**src/rtl/ttl_decode_glue_pkg.sv**
```systemverilog
// Shared constants for the instruction-decode TTL glue block.
// Idle levels and mux select encodings used by the RTL and any consumers.
package ttl_decode_glue_pkg;

    localparam logic [7:0]  DEC_IDLE  = 8'hFF;
    localparam logic [31:0] BUS_IDLE  = 32'h0;
    localparam logic        MUX_SEL_A = 1'b0;
    localparam logic        MUX_SEL_B = 1'b1;

endpackage

```
**src/rtl/ttl_decode_glue_dec3to8.sv**
```systemverilog
// 74x138-equivalent 3-to-8 decoder with one active-high and two active-low enables.
// Outputs are active-low; all outputs idle high when any enable is inactive.
module ttl_dec3to8
    import ttl_decode_glue_pkg::*;
(
    input  logic [2:0] sel,
    input  logic       g1,
    input  logic       g2a_n,
    input  logic       g2b_n,
    output logic [7:0] y_n
);

    // NOTE: default assigned first so every path drives y_n and no latch is inferred.
    always_comb begin
        y_n = DEC_IDLE;
        if (g1 && !g2a_n && !g2b_n) begin
            y_n[sel] = 1'b0;
        end
    end

endmodule

```
**src/rtl/ttl_decode_glue.sv**
```systemverilog
// Decode-stage glue: 3-to-8 decoder, one-hot bus selector and 2:1 mux, each
// with a combinational output and an enabled pipeline-boundary register copy.
module ttl_decode_glue
    import ttl_decode_glue_pkg::*;
#(
    parameter int N_SRC = 3
) (
    input  logic                  clk,
    input  logic                  rst,
    input  logic [2:0]            dec_sel,
    input  logic                  dec_g1,
    input  logic                  dec_g2a_n,
    input  logic                  dec_g2b_n,
    output logic [7:0]            dec_y_n,
    input  logic [N_SRC-1:0]      bus_oe_n,
    input  logic [32*N_SRC-1:0]   bus_src,
    output logic [31:0]           bus_out,
    output logic                  bus_conflict,
    input  logic [31:0]           mux_a,
    input  logic [31:0]           mux_b,
    input  logic                  mux_s,
    output logic [31:0]           mux_out,
    input  logic                  reg_en_n,
    output logic [7:0]            dec_y_n_q,
    output logic [31:0]           bus_q,
    output logic [31:0]           mux_q
);

    logic [N_SRC-1:0] oe_act;

    ttl_dec3to8 u_dec (
        .sel   (dec_sel),
        .g1    (dec_g1),
        .g2a_n (dec_g2a_n),
        .g2b_n (dec_g2b_n),
        .y_n   (dec_y_n)
    );

    assign oe_act = ~bus_oe_n;

    // Scan from the top down so the lowest enabled index is the last write and wins.
    always_comb begin
        bus_out = BUS_IDLE;
        for (int i = N_SRC - 1; i >= 0; i--) begin
            if (oe_act[i]) begin
                bus_out = bus_src[32*i +: 32];
            end
        end
    end

    // Clearing the lowest set bit leaves something only if two or more were set.
    assign bus_conflict = |(oe_act & (oe_act - N_SRC'(1)));

    assign mux_out = (mux_s == MUX_SEL_A) ? mux_a : mux_b;

    // NOTE: sequential state uses non-blocking assignments so all three copies update together.
    always_ff @(posedge clk or posedge rst) begin
        if (rst) begin
            dec_y_n_q <= DEC_IDLE;
            bus_q     <= BUS_IDLE;
            mux_q     <= '0;
        end else if (!reg_en_n) begin
            dec_y_n_q <= dec_y_n;
            bus_q     <= bus_out;
            mux_q     <= mux_out;
        end
    end

endmodule

```
**config.mk**
```make
export PLATFORM = ihp-sg13g2
export DESIGN_NAME = ttl_decode_glue
export DESIGN_NICKNAME = d
export VERILOG_FILES = /design/src/rtl/ttl_decode_glue_pkg.sv /design/src/rtl/ttl_decode_glue_dec3to8.sv /design/src/rtl/ttl_decode_glue.sv
export SDC_FILE = /design/constraint.sdc
export NUM_CORES = 1
export LEC_CHECK = 0
export ABC_AREA = 0
export BUFFER_PORTS_ARGS = -buffer_cell sg13g2_buf_2
export CORE_ASPECT_RATIO = 2
export CORE_MARGIN = 20
export CORE_UTILIZATION = 40
export CTS_CLUSTER_DIAMETER = 150
export CTS_CLUSTER_SIZE = 7
export DETAILED_ROUTE_END_ITERATION = 8
export GPL_TIMING_DRIVEN = 0
export HOLD_SLACK_MARGIN = 0.03
export PLACE_DENSITY_LB_ADDON = 0.2
export REMOVE_ABC_BUFFERS = 1
export SLEW_MARGIN = 20
export SYNTH_ARGS = -nofsm -noshare
export SYNTH_HDL_FRONTEND = slang
export SYNTH_SLANG_ARGS = --single-unit
```
**constraint.sdc**
```tcl
create_clock -name clk -period 2 [get_ports clk]
set_clock_uncertainty 0.1 [all_clocks]
set_input_delay 0.6 -clock clk [delete_from_list [all_inputs] [get_ports clk]]
set_output_delay 0.6 -clock clk [all_outputs]
set_load 0.02 [all_outputs]
```
==> results of run 1 <==
[cells in the mapped netlist (all sizes together)]
cell type / instances / area, sq um
or3: 1 / 12.70
and2: 1 / 9.072
nand3b: 1 / 12.70
nor2b: 5 / 48.99
a21oi: 32 / 290.3
nor2: 65 / 471.7
or2: 1 / 9.072
a221oi: 32 / 464.5
o21ai: 41 / 372.0
nand3: 2 / 18.14
dfrbpq: 72 / 3527
nand2b: 37 / 335.7
a21o: 1 / 12.70
inv: 10 / 56.25
a22oi: 32 / 347.2
mux2: 64 / 1161
buf: 43 / 772.9
nand2: 15 / 108.9
nor3: 1 / 9.072
[flip-flops by register name (all words and copies together) (netlist names)]
name	count
bus_q	32
mux_q	32
dec_y_n_q	8
[cell type report]
class	count	area, sq um
repair buffers	421	4552
multi-input cells	331	3712
inverters	10	59.88
clock inverters	8	43.55
clock buffers	17	749.3
flip-flops and latches	72	3527
fillers	1008	6980
[layer usage]
layer	vias up	global-route usage, %	wire [um]	share of wire [%]
Metal5	-	0	0	0
Metal2	2354	27.76	14470	51
Metal3	153	17.89	13180	46
Metal4	0	0.4248	917	3.2
Metal1	2504	-	-	-
[how the worst max path moves through the flow]
stage                 from  cells past startpoint          end
2_1_floorplan  bus_oe_n[1]                      3   bus_out[0]
3_3_place_gp   bus_oe_n[0]                      4    bus_q[14]
3_5_place_dp   bus_oe_n[1]                      9  bus_out[10]
4_1_cts        bus_oe_n[1]                      9  bus_out[25]
5_1_grt        bus_oe_n[1]                      9  bus_out[25]
6_report       bus_oe_n[1]                      9  bus_out[25]
[power by group]
part | switching [mW] | internal (mW) | total [mW]
Combinational | 0.507 | 0.486 | 0.994
Clock | 0.516 | 1.21 | 1.72
Sequential | 0.0471 | 2.10 | 2.14
Total | 1.07 | 3.79 | 4.86
[cells by family after synthesis]
family,share of synthesized area (%)
compound gates,18.49
buf+inv,10.31
flops,43.87
mux,14.44
simple gates,12.89
[metrics by stage]
stage / total power, mW / util (%) / hold slack [ns]
floorplan: 2.553 / - / 0.1649
global placement: 2.990 / 51.69 / 0.1806
detailed placement: 3.033 / 54.43 / 0.1812
CTS: 4.841 / 62.55 / 0.1891
global route: 5.020 / 64.43 / 0.1918
finish: 4.860 / 64.43 / 0.1869
[worst min-delay path, stage by stage, from the launching register on]
cell	delay, ns
dfrbpq_1	0.17
nand2_1	0.04
o21ai_1	0.04
[timing repair]
| item | 4_1_cts | 5_1_grt |
|---|---|---|
| hold endpoints to repair | 0 | 0 |
| setup buffers | 26 | 8 |
| setup endpoints to repair | 72 | 48 |
| resized for setup | 95 | 37 |
| pin swaps | 31 | 30 |
[placed cells by master (no fill, tap or decap), types with 4 or more instances in the layout]
cell type,instances
nand2_1,15
nor2_1,65
nand2b_1,37
a21oi_2,5
dfrbpq_1,72
a21oi_1,27
buf_1,49
o21ai_1,41
buf_4,7
nor2b_1,4
inv_1,17
buf_16,30
buf_8,20
mux2_1,64
a221oi_1,32
buf_2,332
a22oi_1,32
==> impl_results.md, run 1 <==
* Layout cell share with drive strength beyond 1 at 46.10%
* Worst-Skew Late Latency at 0.29 ns
* Vias per cell at 5.834
* Rel. slew slack at 89.51%
* Vias in the first global route at 5149
* Reg2reg end: bus_q[6]
* Port Buf Inserts at 317
* Post-route cell area at 12640 sq um
* Max Cap Viol at 0
* Mapped Cells at 456
* Worst Setup End Kind: output pin
* Synth Register Bits at 72
* Tightest Pin Transition at 0.2631 ns
* DRT iter0 DRCs at 348
* Clock root buffer: buf_8
* Crit path cell chain: buf_16, nor2b_2, buf_8, buf_16, buf_16, buf_16, a22oi_1, a21oi_1, buf_2
* Failing checks: max-fanout violations, negative setup slack
* Avg WL per Cell at 33.25 um
* Setup TNS Final at -1.151 ns
* Origin of the critical flop-to-flop path: bus_q[6]
* Worst path most repeated cell: buf_16
* Bufs and invs on worst path at 6
* CP max-delay cell: nor2b_2
* Critical path peak fanout at 7
* Unrepaired setup endpoints after global routing: true
* Die X at 140.3 um
* Hold wc startpoint: dec_y_n_q[4]
* Max-fanout violation count at 1
* Fmax achieved at 0.4802 GHz
* Fin worst setup slack at -0.08267 ns
* Post-synthesis cell area at 8041 sq um
* Syn avg cell area at 17.63 sq um
* Total track usage at 11.23%
* Seq/Total Area, Yosys at 43.87%
* Largest stage delay on the critical path at 0.14 ns
* Antenna violations before repair at 0
* Final period util at 104.1%
* Core area at 19620 sq um
* Die area at 33730 sq um
* Placed cells at 804
* Slew Limit Fails at 0
* Non-filler cells in the finished layout at 859
* Die Span Y at 240.5 um
* Reg2Reg Depth at 3
* Htree depth at 4
* Area after DPL at 10680 sq um
* Initial DRT Pass Iterations at 5
* Ports at 318
* PD cells at 384.4 nW/um^2
* Remaining antenna violation count at 0
* Family with the most delay on the worst path: buffers and inverters
* Final Hold Viols at 0
* Congestion Overflow GR at 0
* Flop-to-flop setup slack at 1.39 ns
* Placed wire-length estimate at 23.67 mm
* Max Root-Sink Buffers at 2
* Status: finished, violations left
* Via count at 5011
* Worst Setup Path Type: in -> out
* Layout Nets at 1026
* Peak VDD IR at 4.489 mV
* DRC at 0
* Tmin final at 2.083 ns
* First-pass GRT wire length at 40.47 mm
* WP data required at 1.30 ns
* CTS buffer count at 17
* Detailed Route WL at 28.56 mm
* Worst Hold Class: reg -> reg
* Cells on Worst Hold Path at 2
* Crit path launch type: input port
* Initial Util at 40.98%
* Distinct cells, synth at 25
* Synth warn at 1
* Pre-CTS WS at -0.6871 ns
* Final GP Congestion at 0.6511
* Total clock sinks at 72
* FP Rows at 52
* Hold Path End: dec_y_n_q[4]
* Hold-fix buffers, CTS at 0
* Area grow syn2layout at 57.24%
* Worst-path clk slew at 0.03 ns
* Largest net degree at the start of global routing at 17
* # setup viols final at 24
* WP data arrival at 1.38 ns
* CTS tree: done
* Pleak at 555.7 nW
* Antenna cells at 0
* Tapcell count at 0
No activity file was read; power rests on OpenSTA's default activity.
==> run 2: changes to the inputs <==
==> constraint.sdc (replaced) <==
create_clock -name clk -period 2 [get_ports clk]
set_clock_uncertainty 0.1 [all_clocks]
set_input_delay 0.4 -clock clk [delete_from_list [all_inputs] [get_ports clk]]
set_output_delay 0.4 -clock clk [all_outputs]
set_load 0.02 [all_outputs]
==> run 2 against run 1 <==
Compared with the run above:
- the flow finishes with violations (max-fanout violations)
- combinational power is 11% lower
- final cell count fell by 3.5%
- hold slack barely moved
- sequential share of layout area up 2.7 points
- fmax is 7.7% higher
- sequential power about the same
- die area is the same
- core utilization fell by 5.6 points
- non-clock buffer count shrank 30
- register-to-register slack barely moved
- global-route usage fell by 0.27 points
- largest power group unchanged
==> impl_results.md, run 2 (synthesized netlist as in run 1, its figures left out) <==
* Status: finished, violations left
* Failing checks: max-fanout violations
* CP startpoint: bus_oe_n[1]
* WP data required at 1.50 ns
* Layout Nets at 996
* Worst Setup End Kind: output pin
* Hold wc startpoint: dec_y_n_q[4]
* DRC at 0
* Core area at 19620 sq um
* Origin of the critical flop-to-flop path: bus_q[17]
* Port Buf Inserts at 317
* Layout cell share with drive strength beyond 1 at 42.82%
* Fmax achieved at 0.5170 GHz
* Tapcell count at 0
* Power, Total at 4.745 mW
* Initial Util at 40.98%
* Ports at 318
* Placed wire-length estimate at 23.67 mm
* Metal4 WL at 891 um
* Htree depth at 4
* Unrepaired setup endpoints after global routing: false
* Fraction of power spent switching nets at 22.03%
* Rel. slew slack at 90.01%
* Setup Buffers After CTS at 0
* Largest registers: bus_q: 32 flops, mux_q: 32 flops, dec_y_n_q: 8 flops
* Commonest non-fill, non-tap cell in the layout: buf_2
* Die area at 33730 sq um
* DRT Metal2 WL at 13.73 mm
* Psw at 1.045 mW
* Total clock sinks at 72
* Total track usage at 10.96%
* Logic pwr share at 18.6%
* Max Root-Sink Buffers at 2
* Critical path peak fanout at 8
* Routed wl Metal3 at 13.04 mm
* Max Cap Viol at 0
* Reg power frac at 45.2%
* CTS tree: done
* Max-fanout violation count at 1
* Internal Power at 3.699 mW
* Slew Limit Fails at 0
* Power share of the clock group at 36.3%
* Vias in the first global route at 5029
* FILL cells at 1093
* Die X at 140.3 um
* Vias per cell at 5.862
* Tightest Pin Transition at 0.2505 ns
* Die Span Y at 240.5 um
* Avg WL per Cell at 33.37 um
* CTS buffer count at 17
* First-pass GRT wire length at 39.54 mm
* Flop-to-flop setup slack at 1.38 ns
* Congestion Overflow GR at 0
* Worst-path clk slew at 0.03 ns
* Hold Slack at 0.1869 ns
* WP data arrival at 1.43 ns
* Final period util at 96.71%
* Area after DPL at 10680 sq um
* Remaining antenna violation count at 0
* Clock root buffer: buf_8
* # setup viols final at 0
* Worst-Skew Late Latency at 0.29 ns
* Via count at 4860
* Antenna cells at 0
* Crit path launch type: input port
* Final core occ at 58.83%
* Pleak at 589.6 nW
* PD cells at 411.0 nW/um^2
* Area grow syn2layout at 43.57%
* Tmin final at 1.934 ns
* FP Rows at 52
* Worst Hold Class: reg -> reg
* Initial DRT Pass Iterations at 5
* DRT iter0 DRCs at 341
* Post-route cell area at 11550 sq um
* Peak VDD IR at 4.312 mV
* Non-filler cells in the finished layout at 829
* Worst Setup Path Type: in -> out
* Largest net degree at the start of global routing at 17
* Antenna violations before repair at 0
* Final GP Congestion at 0.6511
* Most frequent cells in the layout: 331 x buf_2, 72 x dfrbpq_1, 65 x nor2_1
* Detailed Route WL at 27.67 mm
* Final Hold Viols at 0
* Placed cells at 804
run 2: repair_timing:
item | 4_1_cts | 5_1_grt
resized for setup | 12 | 13
hold buffers | 0 | 0
endpoints found under the hold margin | 0 | 0
pin swaps | 0 | 0
endpoints found under the setup margin | 15 | 27
run 2: critical path, stage by stage:
cell	delay, ns
buf_2	0.07
nor2b_2	0.18
buf_8	0.12
buf_4	0.12
buf_4	0.12
buf_4	0.12
a22oi_1	0.07
a21oi_1	0.11
buf_2	0.13
run 2: path summary, 6_finish.rpt:
| path | end | depth (start not counted) |
|---|---|---|
| worst min-delay path | dec_y_n_q[4] | 2 |
| min in group asynchronous | mux_q[7] | 3 |
| worst max-delay path | bus_out[10] | 9 |
| worst max register to register | bus_q[17] | 3 |
| max in group asynchronous | bus_q[0] | 5 |
| worst min register to register | dec_y_n_q[4] | 2 |
run 2: power groups by stage:
stage	logic (mW)	registers [mW]	clock network, mW
3_5_place_dp	0.876	2.16	0
5_1_grt	0.949	2.15	1.80
3_3_place_gp	0.831	2.16	0
6_report	0.880	2.14	1.72
2_1_floorplan	0.310	2.24	0
4_1_cts	0.884	2.14	1.74
run 2: routing by layer:
layer | share of wire [%] | vias up | global-route usage, %
Metal4 | 3.2 | 0 | 0.2330
Metal1 | - | 2439 | -
Metal3 | 47 | 150 | 17.76
Metal5 | 0 | - | 0
Metal2 | 50 | 2271 | 26.89
run 2: layout make-up:
type                    instances  area [sq um]  area share (%)
inverters                      10         56.25          0.4872
multi-input cells             331          3685           31.92
clock inverters                 8         43.55          0.3772
repair buffers                391          3484           30.17
flip-flops and latches         72          3527           30.55
clock buffers                  17         749.3           6.491
run 2: metrics by stage:
stage	TNS (ns)	setup slack (ns)
6_report	0	0.06587
5_1_grt	0	0.004018
4_1_cts	0	0.003983
3_5_place_dp	-5.103	-0.2871
3_3_place_gp	-64.41	-0.5755
2_1_floorplan	0	0.03772
==> run 3: changes to the inputs <==
clock period = 1.79 ns   (was 2 ns; I/O delays follow)
==> run 3 against run 2 <==
Compared with the run above:
- the flow still finishes with violations (max-fanout violations)
- final cell count is 0.36% higher
- count of clock-buffer cells in the layout is the same
- highest routed layer unchanged
- die area is the same
- sequential share of layout area decreased by 0.42 points
- register-to-register slack worse by 0.21 ns
- core utilization grew 0.81 points
- critical path type unchanged
- clock power up 12%
- combinational power rose by 14%
- largest cell class unchanged
- critical endpoint is now bus_out[6]
==> impl_results.md, run 3 (synthesized netlist as in run 1, its figures left out) <==
* DRT Metal2 WL at 14.02 mm
* CTS tree: done
* Largest registers: bus_q: 32 flops, mux_q: 32 flops, dec_y_n_q: 8 flops
* CP max-delay cell: nor2b_2
* Peak VDD IR at 5.123 mV
* Failing checks: max-fanout violations
* Final period util at 98.53%
* Worst Hold Class: in -> reg
* Initial Util at 40.98%
* Pleak at 583.4 nW
* Clock root buffer: buf_8
* Max Root-Sink Buffers at 2
* Fin worst setup slack at 0.02637 ns
* Crit path launch type: input port
* DRT iter0 DRCs at 328
* Ports at 318
* Commonest non-fill, non-tap cell in the layout: buf_2
* WP data arrival at 1.31 ns
* Remaining antenna violation count at 0
* Worst Setup End Kind: output pin
* Logic pwr share at 18.9%
* Routed wl Metal3 at 13.10 mm
* Htree depth at 4
* Layout Nets at 999
* Fraction of power spent switching nets at 22.09%
* Worst Setup Path Type: in -> out
* Core area at 19620 sq um
* Post-route cell area at 11700 sq um
* Hold Slack at 0.1758 ns
* Critical path peak fanout at 8
* CTS buffer count at 17
* First-pass GRT wire length at 39.58 mm
* Tightest Pin Transition at 0.2630 ns
* Max-fanout violation count at 1
* Tapcell count at 0
* WP data required at 1.33 ns
* Internal Power at 4.148 mW
* Tmin final at 1.764 ns
* Worst-path clk slew at 0.03 ns
* Vias per cell at 5.862
* Port Buf Inserts at 317
* DRC at 0
* PD cells at 454.9 nW/um^2
* Slew Limit Fails at 0
* Hold-fix buffers, CTS at 0
* Largest net degree at the start of global routing at 17
* Antenna violations before repair at 0
* Die X at 140.3 um
* Total track usage at 10.97%
* Rel. slew slack at 89.51%
* Power, Total at 5.325 mW
* Placed wire-length estimate at 23.67 mm
* Status: finished, violations left
* Final Hold Viols at 0
* Via count at 4877
* FP Rows at 52
* Layout cell share with drive strength beyond 1 at 44.47%
* Die Span Y at 240.5 um
* Detailed Route WL at 27.89 mm
* Final GP Congestion at 0.6511
* Psw at 1.176 mW
* Initial DRT Pass Iterations at 5
* Area grow syn2layout at 45.56%
* Largest stage delay on the critical path at 0.17 ns
* Worst-Skew Late Latency at 0.29 ns
* Vias in the first global route at 5023
* Family with the most delay on the worst path: buffers and inverters
* Area after DPL at 10680 sq um
* Antenna cells at 0
* Max Cap Viol at 0
* Pre-CTS WS at -0.4131 ns
* # setup viols final at 0
* Bufs and invs on worst path at 6
* Congestion Overflow GR at 0
* Fmax achieved at 0.5670 GHz
* Power share of the clock group at 36.2%
* Metal4 WL at 770 um
* Die area at 33730 sq um
* Crit path cell chain: buf_2, nor2b_2, buf_8, buf_8, buf_2, buf_8, a22oi_1, a21oi_1, buf_2
* Total clock sinks at 72
* Reg power frac at 45.0%
* Avg WL per Cell at 33.52 um
* Most frequent cells in the layout: 335 x buf_2, 72 x dfrbpq_1, 65 x nor2_1
* Flop-to-flop setup slack at 1.17 ns
-- run 3: worst paths after layout --
check	from	endpoint	cells after the start
max	bus_oe_n[1]	bus_out[6]	9
min	bus_src[7]	bus_q[7]	3
max reg2reg	bus_q[6]	bus_q[6]	3
min reg2reg	dec_y_n_q[4]	dec_y_n_q[4]	2
max in group asynchronous	rst	bus_q[0]	5
min in group asynchronous	rst	mux_q[7]	3
-- run 3: worst reg2reg max path: stages, from the launching register on --
cell      delay [ns]
dfrbpq_1        0.19
nand2b_1        0.08
o21ai_1         0.05
nor2_1          0.08
-- run 3: per-stage QoR --
step	utilization, %	std cells	TNS (ns)
floorplan	-	413	-10.38
global placement	51.69	730	-85.91
detailed placement	54.43	804	-12.04
CTS	59.09	831	0
global route	59.64	832	-0.03785
finish	59.64	832	0
-- run 3: repair_timing --
action | CTS | global route
setup buffers | 2 | 1
setup endpoints to repair | 39 | 40
pin swaps | 0 | 2
gates resized for setup | 31 | 21
-- run 3: routing by layer --
| metal | share of wire [%] | vias up | global-route usage [%] |
|---|---|---|---|
| Metal1 | - | 2450 | - |
| Metal2 | 50 | 2306 | 27.13 |
| Metal3 | 47 | 121 | 17.70 |
| Metal4 | 2.8 | 0 | 0.1096 |
| Metal5 | 0 | - | 0 |
-- run 3: area by class of cell --
cell class	count	area [sq um]
clock buffer	17	749.3
clock inverter	8	43.55
fill	1083	7920
inverter	10	56.25
multi-input combinational	331	3696
sequential	72	3527
timing repair buffer	394	3632
-- run 3: power by group through the flow --
| stage | Combinational, mW | Clock [mW] | Sequential (mW) |
|---|---|---|---|
| finish | 1.00 | 1.93 | 2.39 |
| global route | 1.08 | 2.02 | 2.41 |
| CTS | 0.997 | 1.95 | 2.39 |
| detailed placement | 0.979 | 0 | 2.41 |
| global placement | 0.929 | 0 | 2.41 |
| floorplan | 0.346 | 0 | 2.51 |
